$ cat src/rtl/reg_file_ctrl_pkg.sv
// Shared types and reset constants for the register-file write arbiter.
package reg_file_ctrl_pkg;

  // CLEAR zeroes every register; RUN arbitrates the writeback sources.
  typedef enum logic {
    CLEAR = 1'b0,
    RUN   = 1'b1
  } rf_ctrl_state_e;

  localparam rf_ctrl_state_e RST_STATE = CLEAR;
  localparam logic           RST_WEN   = 1'b0;

endpackage

$ cat src/rtl/rr_arbiter.sv
// Combinational round-robin pick: first valid source at or above ptr_i,
// wrapping to source 0. The pointer register lives in the parent.
module rr_arbiter #(
  parameter  int NUM_REQ_P = 3,
  localparam int IW        = (NUM_REQ_P > 1) ? $clog2(NUM_REQ_P) : 1
) (
  input  logic [NUM_REQ_P-1:0] valid_i,
  input  logic [IW-1:0]        ptr_i,
  input  logic                 en_i,
  output logic [NUM_REQ_P-1:0] gnt_o,
  output logic [IW-1:0]        win_o
);

  logic [NUM_REQ_P-1:0] hi;
  logic                 found;

  // Search sources at/above the pointer first, then fall back to the low end.
  always_comb begin
    hi    = '0;
    gnt_o = '0;
    win_o = '0;
    found = 1'b0;
    for (int j = 0; j < NUM_REQ_P; j++)
      hi[j] = valid_i[j] && (IW'(j) >= ptr_i);
    for (int j = 0; j < NUM_REQ_P; j++)
      if (!found && hi[j]) begin
        found    = 1'b1;
        gnt_o[j] = 1'b1;
        win_o    = IW'(j);
      end
    for (int j = 0; j < NUM_REQ_P; j++)
      if (!found && valid_i[j]) begin
        found    = 1'b1;
        gnt_o[j] = 1'b1;
        win_o    = IW'(j);
      end
    if (!en_i) begin
      gnt_o = '0;
      win_o = '0;
    end
  end

endmodule

$ cat src/rtl/reg_file_wr_arbiter.sv
// Round-robin owner of the register file write port, with a zero-fill
// sequence after reset or on clear_i. All rf_* outputs are registered.
module reg_file_wr_arbiter
  import reg_file_ctrl_pkg::*;
#(
  parameter int NUM_REQ_P    = 3,
  parameter int addr_width_p = 6,
  parameter int data_width_p = 32,
  parameter int ZERO_REG_P   = 1
) (
  input  logic                              clk,
  input  logic                              rst_n_i,
  input  logic                              clear_i,
  input  logic [NUM_REQ_P-1:0]              req_valid_i,
  input  logic [NUM_REQ_P*addr_width_p-1:0] req_addr_i,
  input  logic [NUM_REQ_P*data_width_p-1:0] req_data_i,
  output logic [NUM_REQ_P-1:0]              req_ready_o,
  output logic                              rf_wen_o,
  output logic [addr_width_p-1:0]           rf_w_addr_o,
  output logic [data_width_p-1:0]           rf_w_data_o,
  output logic                              init_done_o
);

  localparam int IW = (NUM_REQ_P > 1) ? $clog2(NUM_REQ_P) : 1;

  rf_ctrl_state_e           state_q, state_d;
  logic [addr_width_p-1:0]  cnt_q;
  logic [IW-1:0]            ptr_q, win;
  logic [NUM_REQ_P-1:0]     gnt;
  logic                     arb_en, any_gnt, drop;
  logic [addr_width_p-1:0]  sel_addr;
  logic [data_width_p-1:0]  sel_data;

  // clear_i wins over any request in the same cycle.
  assign arb_en = (state_q == RUN) && !clear_i;

  rr_arbiter #(.NUM_REQ_P(NUM_REQ_P)) u_arb (
    .valid_i (req_valid_i),
    .ptr_i   (ptr_q),
    .en_i    (arb_en),
    .gnt_o   (gnt),
    .win_o   (win)
  );

  assign req_ready_o = gnt;
  assign any_gnt     = |gnt;
  assign init_done_o = (state_q == RUN);

  // Mux the winning source's request onto the write path.
  always_comb begin
    sel_addr = '0;
    sel_data = '0;
    for (int k = 0; k < NUM_REQ_P; k++)
      if (gnt[k]) begin
        sel_addr = req_addr_i[k*addr_width_p +: addr_width_p];
        sel_data = req_data_i[k*data_width_p +: data_width_p];
      end
    drop = (ZERO_REG_P != 0) && (sel_addr == '0);
  end

  // Next state: leave CLEAR once the top address is loaded; clear_i re-enters it.
  always_comb begin
    state_d = state_q;
    case (state_q)
      CLEAR:   if (cnt_q == '1) state_d = RUN;
      RUN:     if (clear_i)     state_d = CLEAR;
      default: state_d = RST_STATE;
    endcase
  end

  // State register.
  always_ff @(posedge clk or negedge rst_n_i)
    if (!rst_n_i) state_q <= RST_STATE;
    else          state_q <= state_d;

  // Clear address counter; wraps to 0 naturally after the top address.
  always_ff @(posedge clk or negedge rst_n_i)
    if (!rst_n_i)               cnt_q <= '0;
    else if (state_q == CLEAR)  cnt_q <= cnt_q + 1'b1;
    else                        cnt_q <= '0;

  // Round-robin pointer moves past every winner, dropped zero-reg writes included.
  always_ff @(posedge clk or negedge rst_n_i)
    if (!rst_n_i)     ptr_q <= '0;
    else if (any_gnt) ptr_q <= (win == IW'(NUM_REQ_P-1)) ? '0 : win + 1'b1;

  // Write port register: clear writes, granted writes, or idle (addr/data hold).
  always_ff @(posedge clk or negedge rst_n_i)
    if (!rst_n_i) begin
      rf_wen_o    <= RST_WEN;
      rf_w_addr_o <= '0;
      rf_w_data_o <= '0;
    end else if (state_q == CLEAR) begin
      rf_wen_o    <= 1'b1;
      rf_w_addr_o <= cnt_q;
      rf_w_data_o <= '0;
    end else if (any_gnt && !drop) begin
      rf_wen_o    <= 1'b1;
      rf_w_addr_o <= sel_addr;
      rf_w_data_o <= sel_data;
    end else begin
      rf_wen_o    <= 1'b0;
    end

endmodule

$ cat config.mk
export PLATFORM = ihp-sg13g2
export DESIGN_NAME = reg_file_wr_arbiter
export DESIGN_NICKNAME = d
export VERILOG_FILES = /design/src/rtl/reg_file_ctrl_pkg.sv /design/src/rtl/rr_arbiter.sv /design/src/rtl/reg_file_wr_arbiter.sv
export SDC_FILE = /design/constraint.sdc
export NUM_CORES = 1
export LEC_CHECK = 0
export BUFFER_PORTS_ARGS = -buffer_cell sg13g2_buf_2
export CAP_MARGIN = 10
export CORE_MARGIN = 24
export CORE_UTILIZATION = 41
export DETAILED_ROUTE_END_ITERATION = 8
export PLACE_DENSITY = 0.67
export REMOVE_ABC_BUFFERS = 1
export SETUP_SLACK_MARGIN = 0.15
export SLEW_MARGIN = 0
export SYNTH_ARGS = -nofsm -noshare
export SYNTH_HDL_FRONTEND = slang
export SYNTH_HIERARCHICAL = 1
export SYNTH_SLANG_ARGS = --single-unit
$ cat constraint.sdc
create_clock -name clk -period 3.8 [get_ports clk]
set_input_delay 0.38 -clock clk [delete_from_list [all_inputs] [get_ports clk]]
set_output_delay 0.38 -clock clk [all_outputs]
set_load 0.01 [all_outputs]
$ cat ihp-sg13g2_excerpts/config.mk
# From ihp-sg13g2/config.mk (excerpt)
# A value set with ?= is a default, which the design's own settings replace.
export DONT_USE_CELLS += \
sg13g2_lgcp_1 \
sg13g2_sighold \
sg13g2_slgcp_1 \
sg13g2_dfrbp_2
export IO_PLACER_V ?= Metal2
export IO_PLACER_H ?= Metal3
export MIN_ROUTING_LAYER    ?= Metal2
export MAX_ROUTING_LAYER    ?= Metal5
$ cat ihp-sg13g2_excerpts/tech.lef
# From ihp-sg13g2/lef/sg13g2_tech.lef (excerpt)
LAYER Metal2
  TYPE ROUTING ;
  DIRECTION VERTICAL ;
  PITCH 0.48 ;
  WIDTH 0.20 ;
END Metal2
LAYER Metal3
  TYPE ROUTING ;
  DIRECTION HORIZONTAL ;
  PITCH 0.42 ;
  WIDTH 0.20 ;
END Metal3
LAYER Metal4
  TYPE ROUTING ;
  DIRECTION VERTICAL ;
  PITCH 0.48 ;
  WIDTH 0.20 ;
END Metal4
LAYER Metal5
  TYPE ROUTING ;
  DIRECTION HORIZONTAL ;
  PITCH 0.42 ;
  WIDTH 0.20 ;
END Metal5
# From ihp-sg13g2/lef/sg13g2_stdcell.lef (excerpt)
SITE CoreSite
  CLASS CORE ;
  SIZE 0.48 BY 3.78 ;
END CoreSite
$ cat ihp-sg13g2_excerpts/setRC.tcl
# From ihp-sg13g2/setRC.tcl (excerpt)
# kohm/um and pF/um, for estimates until the routed wires are extracted.
set_layer_rc -layer Metal2 -resistance 2.53519E-03 -capacitance 1.69121E-04
set_layer_rc -layer Metal3 -resistance 1.54329E-03 -capacitance 1.82832E-04
set_layer_rc -layer Metal4 -resistance 6.31424E-04 -capacitance 1.66454E-04
set_layer_rc -layer Metal5 -resistance 6.84051E-04 -capacitance 8.57431E-05
set_wire_rc -signal -resistance 2.07259E-03 -capacitance 1.73072E-04
set_wire_rc -clock -resistance 2.48603E-03 -capacitance 1.44812E-04
$ cat ihp-sg13g2_excerpts/cells.lib
/* Parts of the Liberty data used for synthesis and timing (excerpt, values as in the source).
   Cells: for some kinds of gate, the type with the most total area after synthesis of the first
   run. It also covers part of the worst setup path after synthesis of the first run. Some of that
   path's arcs have their delay table, in full. Everything else is left out. */
/* ihp-sg13g2/lib/sg13g2_stdcell_typ_1p20V_25C.lib */
library (sg13g2_stdcell_typ_1p20V_25C) {
  delay_model : table_lookup;
  capacitive_load_unit (1,pf);
  leakage_power_unit : "1pW";
  time_unit : "1ns";
  voltage_unit : "1V";
  nom_temperature : 25;
  nom_voltage : 1.2;
  operating_conditions (sg13g2_stdcell_typ_1p20V_25C) {
    process : 1;
    temperature : 25;
    voltage : 1.2;
  }
  lu_table_template (TIMING_DELAY_7x7ds1) {
    variable_1 : input_net_transition;
    variable_2 : total_output_net_capacitance;
  }
  cell (sg13g2_a22oi_1) {
    area : 10.8486;
    cell_leakage_power : 138.865;
    pin (Y) {
      direction : "output";
      function : "!((A1*A2)+(B1*B2))";
    }
    pin (A1) {
      direction : "input";
      capacitance : 0.00310361;
    }
    pin (A2) {
      direction : "input";
      capacitance : 0.00309569;
    }
    pin (B1) {
      direction : "input";
      capacitance : 0.00303787;
    }
    pin (B2) {
      direction : "input";
      capacitance : 0.00301539;
    }
  }
  cell (sg13g2_dfrbpq_1) {
    area : 48.9888;
    cell_leakage_power : 510.516;
    pin (Q) {
      direction : "output";
      function : "IQ";
    }
    pin (CLK) {
      direction : "input";
      capacitance : 0.00276968;
    }
    pin (D) {
      direction : "input";
      capacitance : 0.00141962;
    }
    pin (RESET_B) {
      direction : "input";
      capacitance : 0.00508666;
    }
    ff (IQ,IQN) {
      clear : "RESET_B'";
      clocked_on : "CLK";
      next_state : "D";
    }
  }
  cell (sg13g2_inv_1) {
    area : 5.4432;
    pin (Y) {
      direction : "output";
      function : "!(A)";
      timing () {
        related_pin : "A";
        timing_sense : negative_unate;
        timing_type : combinational;
        cell_fall (TIMING_DELAY_7x7ds1) {
          index_1 ("0.0186, 0.0966, 0.174, 0.3294, 0.6408, 1.263, 2.5074");
          index_2 ("0.001, 0.0234, 0.039, 0.0648, 0.108, 0.18, 0.3");
          values ( \
            "0.0198838, 0.0721482, 0.106608, 0.163526, 0.258838, 0.417664, 0.68239", \
            "0.0396842, 0.11785, 0.155482, 0.21366, 0.309006, 0.467732, 0.732414", \
            "0.0504068, 0.151895, 0.196172, 0.259858, 0.357974, 0.517016, 0.781368", \
            "0.0639681, 0.20284, 0.259958, 0.33725, 0.447722, 0.613551, 0.87889", \
            "0.0825663, 0.278092, 0.355484, 0.457674, 0.59548, 0.788178, 1.07181", \
            "0.10692, 0.382434, 0.493138, 0.633677, 0.820791, 1.06594, 1.40599", \
            "0.138582, 0.518518, 0.678865, 0.883179, 1.1421, 1.4823, 1.92415" \
          );
        }
      }
    }
    pin (A) {
      direction : "input";
      capacitance : 0.00286745;
    }
  }
  cell (sg13g2_nand3_1) {
    area : 9.072;
    cell_leakage_power : 87.1848;
    pin (Y) {
      direction : "output";
      function : "!(A*B*C)";
    }
    pin (A) {
      direction : "input";
      capacitance : 0.00287977;
    }
    pin (B) {
      direction : "input";
      capacitance : 0.00300949;
    }
    pin (C) {
      direction : "input";
      capacitance : 0.00297917;
    }
  }
  cell (sg13g2_nor2_1) {
    area : 7.2576;
    pin (Y) {
      direction : "output";
      function : "!(A+B)";
      timing () {
        related_pin : "A";
        timing_sense : negative_unate;
        timing_type : combinational;
        cell_rise (TIMING_DELAY_7x7ds1) {
          index_1 ("0.0186, 0.0966, 0.174, 0.3294, 0.6408, 1.263, 2.5074");
          index_2 ("0.001, 0.0234, 0.039, 0.0648, 0.108, 0.18, 0.3");
          values ( \
            "0.0419479, 0.172917, 0.262696, 0.410879, 0.65908, 1.07259, 1.76256", \
            "0.0656106, 0.20404, 0.294121, 0.442904, 0.691418, 1.10509, 1.79543", \
            "0.078468, 0.231196, 0.322426, 0.471306, 0.720053, 1.13415, 1.82326", \
            "0.0942048, 0.278964, 0.376611, 0.528871, 0.778382, 1.19248, 1.88214", \
            "0.113173, 0.354733, 0.468592, 0.635964, 0.89528, 1.31255, 2.0027", \
            "0.138483, 0.462657, 0.607311, 0.806095, 1.09842, 1.54006, 2.23976", \
            "0.171975, 0.607649, 0.801928, 1.06065, 1.41535, 1.92632, 2.68189" \
          );
        }
      }
    }
    pin (A) {
      direction : "input";
      capacitance : 0.00304068;
    }
    pin (B) {
      direction : "input";
      capacitance : 0.00291906;
    }
  }
  cell (sg13g2_o21ai_1) {
    area : 9.072;
    cell_leakage_power : 126.64;
    pin (Y) {
      direction : "output";
      function : "!((A1+A2)*B1)";
    }
    pin (A1) {
      direction : "input";
      capacitance : 0.00337155;
    }
    pin (A2) {
      direction : "input";
      capacitance : 0.0033406;
    }
    pin (B1) {
      direction : "input";
      capacitance : 0.00320963;
    }
  }
}
-- Cells and area after synthesis of the first run, for the excerpt's cell types
- instances and area (cell ; number ; area (sq um)):
    dfrbpq_1 ; 48 ; 2351.5
    o21ai_1 ; 67 ; 607.8
    a22oi_1 ; 41 ; 444.8
    nand3_1 ; 40 ; 362.9
    nor2_1 ; 13 ; 94.3
    inv_1 ; 12 ; 65.3
    types not in the excerpt (20) ; 154 ; 1438.8
    total ; 375 ; 5365.4

-- Slew, load and delay along the worst setup path after synthesis of the first run
No wires, ideal clock.
- kind: register to register
- launch clock arrival: 0.0000 ns
- arcs (cell ; arc ; edge in and out ; slew at the input (ns) ; fanout ; load capacitance (pF) ; arc delay (ns)):
    dfrbpq_1 ; CLK -> Q ; rise -> rise ; 0.0000 ; 2 ; 0.0123 ; 0.1802
    buf_1 ; A -> X ; rise -> rise ; 0.0605 ; 9 ; 0.0269 ; 0.1433
    inv_1 ; A -> Y ; rise -> fall ; 0.1178 ; 8 ; 0.0209 ; 0.1179
    nor2_1 ; A -> Y ; fall -> rise ; 0.0871 ; 4 ; 0.0110 ; 0.1242
    nand2_1 ; B -> Y ; rise -> fall ; 0.1126 ; 1 ; 0.0028 ; 0.0713
    a221oi_1 ; C1 -> Y ; fall -> rise ; 0.0393 ; 9 ; 0.0339 ; 0.3134
    nand3b_1 ; C -> Y ; rise -> fall ; 0.4836 ; 1 ; 0.0029 ; 0.1570
    a22oi_1 ; B1 -> Y ; fall -> rise ; 0.0953 ; 3 ; 0.0113 ; 0.1502
    or4_1 ; A -> X ; rise -> rise ; 0.1396 ; 1 ; 0.0023 ; 0.1312
    buf_1 ; A -> X ; rise -> rise ; 0.0269 ; 5 ; 0.0149 ; 0.0940
    buf_2 ; A -> X ; rise -> rise ; 0.0702 ; 10 ; 0.0346 ; 0.1329
    o21ai_1 ; A1 -> Y ; rise -> fall ; 0.0813 ; 1 ; 0.0030 ; 0.0770
    a21oi_1 ; A2 -> Y ; fall -> rise ; 0.0443 ; 1 ; 0.0014 ; 0.0667
- arrival time: 1.7592 ns
- required time: 3.6738 ns
- path slack: 1.9146 ns

==> results.sh, run 1 <==
export IMPL_r2r_end="rf_w_data_o[28]$_DFFE_PN0P_"
export IMPL_clkTransAtPathRegs_ns=0.05
export IMPL_arrival_ns=2.48
export IMPL_r2r_start="init_done_o$_DFF_PN0_"
export IMPL_die_area_um2=26400
export IMPL_holdPathEnd="rf_w_data_o[1]$_DFFE_PN0P_"
export IMPL_yosysWarnings=4
export IMPL_postSynthAreaPerCell_um2=14.3
export IMPL_r2r_cells=11
export IMPL_dpl_hpwl_um=13400
export IMPL_final_hold_violation_count=0
export IMPL_fin_skew_ns=0.00437
export IMPL_worst_hold_slack_ns=0.305
export IMPL_hold_start="rf_w_data_o[1]$_DFFE_PN0P_"
export IMPL_tapCellCount=0
export IMPL_synthCells=375
export IMPL_drcViolationCount=0
export IMPL_synth_seq_cells=48
export IMPL_grt_overflow_total=0
export IMPL_cp_max_fo=8
export IMPL_design_area_um2=7030
export IMPL_relSlewSlack_pct=74.6
export IMPL_multi_input_area_um2=2580
export IMPL_max_freq_mhz=421
export IMPL_ys_types=26
export IMPL_min_path_type="register to register"
export IMPL_vias=3321
export IMPL_grt_pass1_wl_um=23500
export IMPL_grt_usage_pct=7.94
export IMPL_syn_area_um2=5370
export IMPL_root_buffer="buf_4"
export IMPL_crit_path_end_kind="register"
export IMPL_ys_seq_area_share_pct=43.8
export IMPL_p_leak_nw=380
export IMPL_crit_chain="inv_1 > nor2_1 > nand2_1 > a21oi_1 > buf_1 > a21oi_1 > nor4_1 > buf_1 > buf_1 > nand3_1 > a21oi_1"
export IMPL_postCtsSetupBuffers=0
export IMPL_ctsLongestPathBuffers=2
export IMPL_r2r_slack_ns=1.43
export IMPL_via_per_inst=5.87
export IMPL_dp_cells=557
export IMPL_dr_wl_metal4_um=193
export IMPL_drt_iter0_drc=193
export IMPL_crit_required_ns=3.90
export IMPL_drtPass1Iterations=4
export IMPL_wl_per_cell_um=27.5
export IMPL_grt_max_degree=9
export IMPL_max_stage_delay_ns=0.56
export IMPL_grt_antenna_before_repair=0
export IMPL_fillerInstances=728
export IMPL_grt_pass1_vias=3464
export IMPL_ctsResizeCount=0
export IMPL_gp_congestion=0.577
export IMPL_wirelength_um=15600
export IMPL_fp_dieW_um=162
export IMPL_num_rows=29
export IMPL_diodes=0
export IMPL_clk_latency_ns=0.23
export IMPL_tightest_slew_ns=0.636
export IMPL_fin_setup_tns_ns=0
export IMPL_wl_metal2_um=8720
export IMPL_min_path_cells=2
export IMPL_clock_sinks=48
export IMPL_final_layout_size_suffix_gt1_share_pct=30.6
export IMPL_rsz0062_at_grt="no"
export IMPL_stdcell_count=566
export IMPL_syn_to_final_growth_pct=30.9
export IMPL_cts_hold_buffers=0
export IMPL_fin_crit_sh_pct=62.5
export IMPL_antenna_left=0
export IMPL_drv_fanout=0
export IMPL_placed_cell_area_um2=6890
export IMPL_setup_viol=0
export IMPL_dr_wl_metal3_um=6650
export IMPL_cts_tree="built"
export IMPL_start_util_pct=42.9
export IMPL_io_buffers=162
export IMPL_die_h_um=162
export IMPL_numCtsBuffers=9
export IMPL_worst_setup_path_type="register to register"
export IMPL_start_kind="register"
export IMPL_drv_cap=0
export IMPL_cts_max_level=3
export IMPL_slew_violations=0
export IMPL_power_density_nw_per_um2=175
export IMPL_power_mw=1.23
export IMPL_status="complete, no violations"
export IMPL_regArea_um2=2350
export IMPL_io_pins=163
export IMPL_layout_nets=688
export IMPL_cp_slowest_cell="nor4_1"
export IMPL_max_vdd_ir_drop_uv=1840
export IMPL_core_um2=12500
export IMPL_layout_min_cycle_time_ns=2.37
[registers in the layout, indices dropped and copies added (netlist names)]
name / cells
cnt_q: 6
init_done_o: 1
ptr_q: 2
rf_w_addr_o: 6
rf_w_data_o: 32
rf_wen_o: 1
[report_power, final]
part / total [mW] / switching, mW / internal (mW)
combinational: 0.229 / 0.119 / 0.109
clock: 0.192 / 0.105 / 0.0871
sequential: 0.806 / 0.0271 / 0.779
[routing by layer]
layer | up-vias | global-route usage, % | share of wire (%)
Metal1 | 1770 | - | -
Metal3 | 48 | 12.0 | 43
Metal2 | 1499 | 20.8 | 56
Metal4 | 4 | 0 | 1.2
Metal5 | - | 0 | 0.026
[worst max-delay path, delay by kind of cell, from the launching register on]
kind | cells | cell delay (ns)
simple gates | 4 | 0.93
buf+inv | 4 | 0.75
compound gates | 3 | 0.38
flops | 1 | 0.20
[final cells by class]
type / instances / area share, %
Timing Repair Buffer: 221 / 27.0
Clock buffer: 9 / 1.86
Multi-Input combinational cell: 276 / 36.7
Inverter: 12 / 0.930
Sequential cell: 48 / 33.5
[per-stage QoR]
stage	setup slack, ns	util, %
6_report	1.43	56.1
4_1_cts	1.44	56.1
2_1_floorplan	-1.03	-
5_1_grt	1.17	56.1
3_5_place_dp	1.27	55.1
3_3_place_gp	1.37	55.1
[logic make-up after synthesis]
| group | Yosys count | synth area share, % |
|---|---|---|
| simple gates | 120 | 19.6 |
| flops | 48 | 43.8 |
| buf+inv | 51 | 8.12 |
| compound gates | 151 | 27.1 |
| xor+xnor | 5 | 1.35 |
[cell usage after synthesis (all sizes together)]
| cell | instances | area (um2) |
|---|---|---|
| o21ai | 67 | 608 |
| dfrbpq | 48 | 2350 |
| a21oi | 41 | 372 |
| a22oi | 41 | 445 |
| nand3 | 40 | 363 |
| buf | 39 | 370 |
| nand2 | 38 | 276 |
| nor2 | 13 | 94.3 |
| inv | 12 | 65.3 |
| nand3b | 7 | 88.9 |
| xnor2 | 5 | 72.6 |
| nand2b | 4 | 36.3 |
| nor3 | 4 | 36.3 |
| or2 | 4 | 38.1 |
| nor2b | 3 | 27.2 |
| and2 | 2 | 18.1 |
| nor4 | 2 | 32.7 |
| or4 | 2 | 29.0 |
| a21o | 1 | 12.7 |
| a221oi | 1 | 14.5 |
| and4 | 1 | 14.5 |
[layout by cell type (no fill, tap or decap)]
cell        n
or2_1       3
buf_4       9
nand2b_1    4
a221oi_1    1
nor4_1      1
nor3_1      4
nand3b_1    7
or4_1       2
dfrbpq_1   48
a21oi_1    41
nor2b_1     3
nand2_1    38
a22oi_1    41
buf_1      59
a21o_1      1
buf_2     162
nor4_2      1
and2_1      2
xnor2_1     5
or2_2       1
inv_1      12
nor2_1     13
o21ai_1    67
nand3_1    40
and4_1      1
[how the worst max path moves through the flow]
| stage | startpoint | endpoint | slack (ns) | cells past startpoint |
|---|---|---|---|---|
| after floorplan | init_done_o$_DFF_PN0_ | rf_w_addr_o[1]$_DFFE_PN0P_ | -1.03 | 8 |
| after global placement | req_valid_i[2] | rf_w_data_o[29]$_DFFE_PN0P_ | 1.37 | 12 |
| after detailed placement | req_valid_i[2] | rf_w_data_o[0]$_DFFE_PN0P_ | 1.27 | 12 |
| after CTS | init_done_o$_DFF_PN0_ | rf_w_data_o[0]$_DFFE_PN0P_ | 1.44 | 11 |
| after global routing | init_done_o$_DFF_PN0_ | rf_w_data_o[28]$_DFFE_PN0P_ | 1.17 | 11 |
| final | init_done_o$_DFF_PN0_ | rf_w_data_o[28]$_DFFE_PN0P_ | 1.43 | 11 |
(Power assumes the default switching activity.)
==> inputs of run 2 (changes only) <==
Clock period 3.8 ns to 2.2 ns, I/O delays scaled along.
==> results.sh, run 2 (same netlist as run 1, synthesis figures left out) <==
export IMPL_wl_per_cell_um=27.8
export IMPL_grt_pass1_vias=3441
export IMPL_antenna_left=0
export IMPL_p_leak_nw=371
export IMPL_layout_min_cycle_time_ns=1.84
export IMPL_min_path_type="primary input to asynchronous set/reset pin"
export IMPL_grt_overflow_total=0
export IMPL_relSlewSlack_pct=88.8
export IMPL_setup_viol=0
export IMPL_dpl_hpwl_um=13600
export IMPL_power_density_nw_per_um2=298
export IMPL_wirelength_um=16100
export IMPL_placed_cell_area_um2=6960
export IMPL_drcViolationCount=0
export IMPL_grt_usage_pct=8.03
export IMPL_top_regs="rf_w_data_o (32), cnt_q (6), rf_w_addr_o (6)"
export IMPL_layout_nets=699
export IMPL_crit_path_end_kind="register"
export IMPL_largest_register="rf_w_data_o"
export IMPL_design_area_um2=7140
export IMPL_core_um2=12500
export IMPL_start_util_pct=42.9
export IMPL_largest_reg_flops=32
export IMPL_drt_iter0_drc=214
export IMPL_die_area_um2=26400
export IMPL_cp_max_fo=8
export IMPL_cts_tree="built"
export IMPL_cts_max_level=3
export IMPL_critPathLaunch="ptr_q[0]$_DFFE_PN0P_"
export IMPL_tightest_slew_ns=0.281
export IMPL_numCtsBuffers=9
export IMPL_final_hold_violation_count=0
export IMPL_drv_fanout=0
export IMPL_max_vdd_ir_drop_uv=6240
export IMPL_fin_setup_tns_ns=0
export IMPL_grt_max_degree=9
export IMPL_rsz0062_at_grt="no"
export IMPL_drtPass1Iterations=4
export IMPL_r2r_start="ptr_q[0]$_DFFE_PN0P_"
export IMPL_fp_dieW_um=162
export IMPL_start_kind="register"
export IMPL_fin_skew_ns=0.00294
export IMPL_clkTransAtPathRegs_ns=0.04
export IMPL_fin_crit_sh_pct=83.7
export IMPL_syn_to_final_growth_pct=33.0
export IMPL_tapCellCount=0
export IMPL_grt_antenna_before_repair=0
export IMPL_vias=3417
export IMPL_io_buffers=162
export IMPL_max_freq_mhz=543
export IMPL_io_pins=163
export IMPL_clk_latency_ns=0.23
export IMPL_status="complete, no violations"
export IMPL_cts_hold_buffers=0
export IMPL_grt_pass1_wl_um=23800
export IMPL_ctsLongestPathBuffers=2
export IMPL_root_buffer="buf_4"
export IMPL_num_rows=29
export IMPL_gp_congestion=0.582
export IMPL_arrival_ns=1.95
export IMPL_slew_violations=0
export IMPL_diodes=0
export IMPL_mostFrequentLayoutCells="buf_2 (176), o21ai_1 (67), buf_1 (56), dfrbpq_1 (48)"
export IMPL_worst_setup_path_type="register to register"
export IMPL_drv_cap=0
export IMPL_clock_sinks=48
export IMPL_via_per_inst=5.92
export IMPL_crit_required_ns=2.31
export IMPL_die_h_um=162
export IMPL_final_common_cell="buf_2"
export IMPL_final_layout_size_suffix_gt1_share_pct=32.9
==> run 2: cell types whose count changed in the layout (fill, tap and decap cells not counted) <==
cell	previous run	this run
nor2_1	13	12
buf_1	59	56
or4_1	2	1
and4_2	0	1
or4_2	0	1
buf_2	162	176
and4_1	1	0
nor2_2	0	1
==> run 2: area by class of cell <==
cell class / instances / area, um2
clock buffers: 9 / 131
multi-input cells: 276 / 2590
inverters: 12 / 65.3
repair buffers: 232 / 2000
fillers: 739 / 5390
flip-flops and latches: 48 / 2350
==> run 2: final timing paths <==
path                            cells past startpoint  slack (ns)                          end
max in group asynchronous                           4        1.34  rf_w_data_o[16]$_DFFE_PN0P_
worst min register to register                      1        0.30           rf_wen_o$_DFF_PN0_
worst min-delay path                                1        0.21   rf_w_data_o[9]$_DFFE_PN0P_
min in group clk                                    3        0.24        init_done_o$_DFF_PN0_
worst max register to register                     11        0.36  rf_w_data_o[12]$_DFFE_PN0P_
worst max-delay path                               11        0.36  rf_w_data_o[12]$_DFFE_PN0P_
==> run 2: critical path: stages, from the launching register on <==
cell,delay (ns)
dfrbpq_1,0.21
nor2b_1,0.10
o21ai_1,0.09
a21oi_1,0.10
buf_1,0.15
buf_2,0.15
a21oi_1,0.09
a22oi_1,0.13
or4_2,0.35
buf_1,0.16
o21ai_1,0.12
a21oi_1,0.08
==> run 2: metrics by stage <==
stage | power, mW | worst slack [ns] | utilization (%) | hold WS (ns) | std cells
floorplan | 1.60 | -2.63 | - | 0.273 | 336
global placement | 1.80 | 0.201 | 55.5 | 0.278 | 565
detailed placement | 1.81 | 0.0849 | 55.5 | 0.282 | 565
CTS | 2.14 | 0.156 | 56.6 | 0.194 | 574
global route | 2.23 | 0.160 | 57.0 | 0.181 | 577
finish | 2.13 | 0.358 | 57.0 | 0.207 | 577
==> run 2: timing repair <==
item / in CTS / in global routing
pin swaps: 0 / 1
cloned: 0 / 0
resized for setup: 2 / 13
setup endpoints to repair: 8 / 35
hold endpoints to repair: 0 / 0
setup buffers: 0 / 3
==> run 2: routing by layer <==
metal   wire length, um  vias up  GRT usage, %
Metal2             8910     1554          21.3
Metal1                -     1790             -
Metal5                0        -             0
Metal3             6780       73          11.8
Metal4              365        0         0.120
==> run 2: report_power, final <==
group	total (mW)	internal (mW)	switching, mW
Sequential	1.39	1.35	0.0429
Clock	0.329	0.150	0.178
Combinational	0.410	0.195	0.214
==> inputs of run 3 (changes only) <==
Settings changed: ABC_AREA set to 1, PLACE_DENSITY 0.67 to 0.69.
Clock period 2.2 ns to 1.6 ns, I/O delays scaled along.
==> results.sh, run 3 <==
export IMPL_tapCellCount=0
export IMPL_syn_area_um2=5690
export IMPL_dr_wl_metal3_um=8070
export IMPL_layout_nets=753
export IMPL_core_um2=13300
export IMPL_crit_chain="inv_4 > o21ai_1 > nand3_1 > a21oi_2 > nor2_2 > nand2_2 > nand2_2 > nand2_2 > nand2_2 > nor2_2 > buf_2 > nand2_2 > buf_8 > buf_8 > nand2_2 > nand2_2"
export IMPL_io_buffers=162
export IMPL_min_path_type="primary input to asynchronous set/reset pin"
export IMPL_largest_reg_flops=32
export IMPL_r2r_cells=16
export IMPL_ctsLongestPathBuffers=2
export IMPL_gp_congestion=0.588
export IMPL_synth_common_cells="nand2_2 (61), dfrbpq_1 (48), nand3_1 (46)"
export IMPL_mostFrequentLayoutCells="buf_2 (174), nand2_2 (82), buf_1 (62), dfrbpq_1 (47), nand3_1 (46)"
export IMPL_r2r_start="ptr_q[1]$_DFFE_PN0P_"
export IMPL_relSlewSlack_pct=90.5
export IMPL_drv_fanout=0
export IMPL_power_mw=3.70
export IMPL_die_area_um2=27500
export IMPL_clk_latency_ns=0.23
export IMPL_start_kind="register"
export IMPL_antenna_left=0
export IMPL_crit_required_ns=1.72
export IMPL_synth_seq_cells=48
export IMPL_placed_cell_area_um2=7360
export IMPL_largest_register="rf_w_data_o"
export IMPL_cp_max_fo=5
export IMPL_numCtsBuffers=9
export IMPL_fin_ws_ns=-0.0342
export IMPL_vias=3565
export IMPL_num_rows=30
export IMPL_tightest_slew_ns=0.239
export IMPL_routed_top_layer="Metal5"
export IMPL_drtPass1Iterations=4
export IMPL_switching_share_pct=25.3
export IMPL_wirelength_um=17900
export IMPL_yosysWarnings=4
export IMPL_synth_largest_area_cell="dfrbpq_1"
export IMPL_cts_tree="built"
export IMPL_max_stage_delay_ns=0.20
export IMPL_design_area_um2=8560
export IMPL_worst_setup_path_type="register to register"
export IMPL_status="finished, violations left"
export IMPL_max_vdd_ir_drop_uv=5570
export IMPL_critical_path_buf_inv_count=4
export IMPL_internal_power_mw=2.76
export IMPL_worst_hold_slack_ns=0.171
export IMPL_clock_sinks=48
export IMPL_power_density_nw_per_um2=432
export IMPL_wl_per_cell_um=28.3
export IMPL_drv_cap=0
export IMPL_violations="setup timing"
export IMPL_slew_violations=0
export IMPL_ys_flop_type="dfrbpq_1"
export IMPL_fin_skew_ns=0.00346
export IMPL_final_common_cell="buf_2"
export IMPL_power_frac_clock_pct=13.0
export IMPL_max_freq_mhz=612
export IMPL_dpl_hpwl_um=14300
export IMPL_crit_path_end_kind="register"
export IMPL_r2r_slack_ns=-0.03
export IMPL_p_sw_mw=0.938
export IMPL_fin_crit_sh_pct=102
export IMPL_synth_top_area_share_pct=41.3
export IMPL_ys_seq_area_share_pct=41.3
export IMPL_cts_hold_buffers=0
export IMPL_top_regs="rf_w_data_o (32), cnt_q (6), rf_w_addr_o (6)"
export IMPL_drt_iter0_drc=248
export IMPL_cts_max_level=3
export IMPL_wl_metal2_um=9090
export IMPL_via_per_inst=5.65
export IMPL_ys_types=24
export IMPL_dp_cells=582
export IMPL_io_pins=163
export IMPL_cp_slowest_cell="dfrbpq_2"
export IMPL_synth_area_leaders="dfrbpq_1 (41%), nand2_2 (12%), a221oi_1 (8.2%)"
export IMPL_yosysMostFrequentCell="nand2_2"
export IMPL_diodes=0
export IMPL_fp_dieW_um=166
export IMPL_dr_wl_metal4_um=678
export IMPL_final_layout_size_suffix_gt1_share_pct=50.1
export IMPL_stdcell_count=631
export IMPL_setup_viol=34
export IMPL_postSynthAreaPerCell_um2=14.9
export IMPL_drcViolationCount=0
export IMPL_rsz0062_at_grt="yes"
export IMPL_grt_max_degree=9
export IMPL_path_common_cell="nand2_2"
export IMPL_crit_family="simple AND/OR/NAND/NOR gates"
export IMPL_p_leak_nw=372
export IMPL_sequentialPowerShare_pct=53.0
export IMPL_synthCells=383
export IMPL_power_frac_comb_pct=34.1
export IMPL_layout_min_cycle_time_ns=1.63
export IMPL_die_h_um=166
export IMPL_grt_pass1_vias=3648
export IMPL_final_hold_violation_count=0
export IMPL_grt_antenna_before_repair=0
export IMPL_grt_overflow_total=0
export IMPL_r2r_end="rf_w_data_o[31]$_DFFE_PN0P_"
export IMPL_fin_setup_tns_ns=-0.817
export IMPL_arrival_ns=1.76
export IMPL_grt_pass1_wl_um=25700
export IMPL_clkTransAtPathRegs_ns=0.05
export IMPL_start_util_pct=42.7
export IMPL_root_buffer="buf_4"
export IMPL_grt_usage_pct=8.20
export IMPL_syn_to_final_growth_pct=50.5
[run 3: cell count changes in the layout (fill, tap and decap cells not counted), sizes merged, moves of 27 or more]
cell / before / now
a21oi: 41 / 11
a221oi: 1 / 32
a22oi: 41 / 1
buf: 241 / 281
nand2: 38 / 102
nor2: 13 / 42
o21ai: 67 / 40
[run 3: routing by layer]
layer   vias to the layer above  track usage, %
Metal1                     1857               -
Metal2                     1614            19.4
Metal3                       92            13.8
Metal4                        2           0.239
Metal5                        -               0
[run 3: area by class of cell]
type	instances	area, um2
Fill cell	690	4770
Timing Repair Buffer	272	3120
Multi-Input combinational cell	288	2870
Sequential cell	48	2350
Clock buffer	9	131
Inverter	14	88.9
[run 3: stage by stage]
step                utilization, %  setup slack (ns)
global placement              55.2           -0.0111
floorplan                        -             -2.61
finish                        64.2           -0.0342
detailed placement            55.2            -0.125
CTS                           60.7            0.0141
global route                  64.2            -0.159
[run 3: cell families after synthesis]
logic type | after synthesis | share of synthesized area (%)
and+or+nand+nor | 204 | 32.1
buffers and inverters | 47 | 9.95
AOI/OAI and AO/OA | 84 | 16.7
DFF | 48 | 41.3
[run 3: timing repair]
action,in CTS,in global routing
pin swaps,18,16
resized for setup,53,39
endpoints found under the setup margin,43,43
gates cloned,0,0
setup buffers,25,15
hold endpoints to repair,0,0
[run 3: how the worst max path moves through the flow]
stage	from	endpoint	slack (ns)	cells past startpoint
final	ptr_q[1]$_DFFE_PN0P_	rf_w_data_o[31]$_DFFE_PN0P_	-0.03	16
after global routing	ptr_q[1]$_DFFE_PN0P_	rf_w_data_o[5]$_DFFE_PN0P_	-0.16	16
after CTS	ptr_q[0]$_DFFE_PN0P_	rf_w_data_o[2]$_DFFE_PN0P_	0.01	14
after detailed placement	ptr_q[1]$_DFFE_PN0P_	rf_w_data_o[17]$_DFFE_PN0P_	-0.13	14
after global placement	ptr_q[1]$_DFFE_PN0P_	rf_w_data_o[14]$_DFFE_PN0P_	-0.01	14
after floorplan	init_done_o$_DFF_PN0_	rf_wen_o$_DFF_PN0_	-2.61	9
[run 3: power groups by stage]
| stage | clock network [mW] | registers [mW] | logic, mW |
|---|---|---|---|
| floorplan | 0 | 2.01 | 0.391 |
| global placement | 0 | 1.98 | 0.892 |
| detailed placement | 0 | 1.98 | 0.907 |
| CTS | 0.488 | 1.96 | 1.12 |
| global route | 0.542 | 1.97 | 1.37 |
| finish | 0.481 | 1.96 | 1.26 |
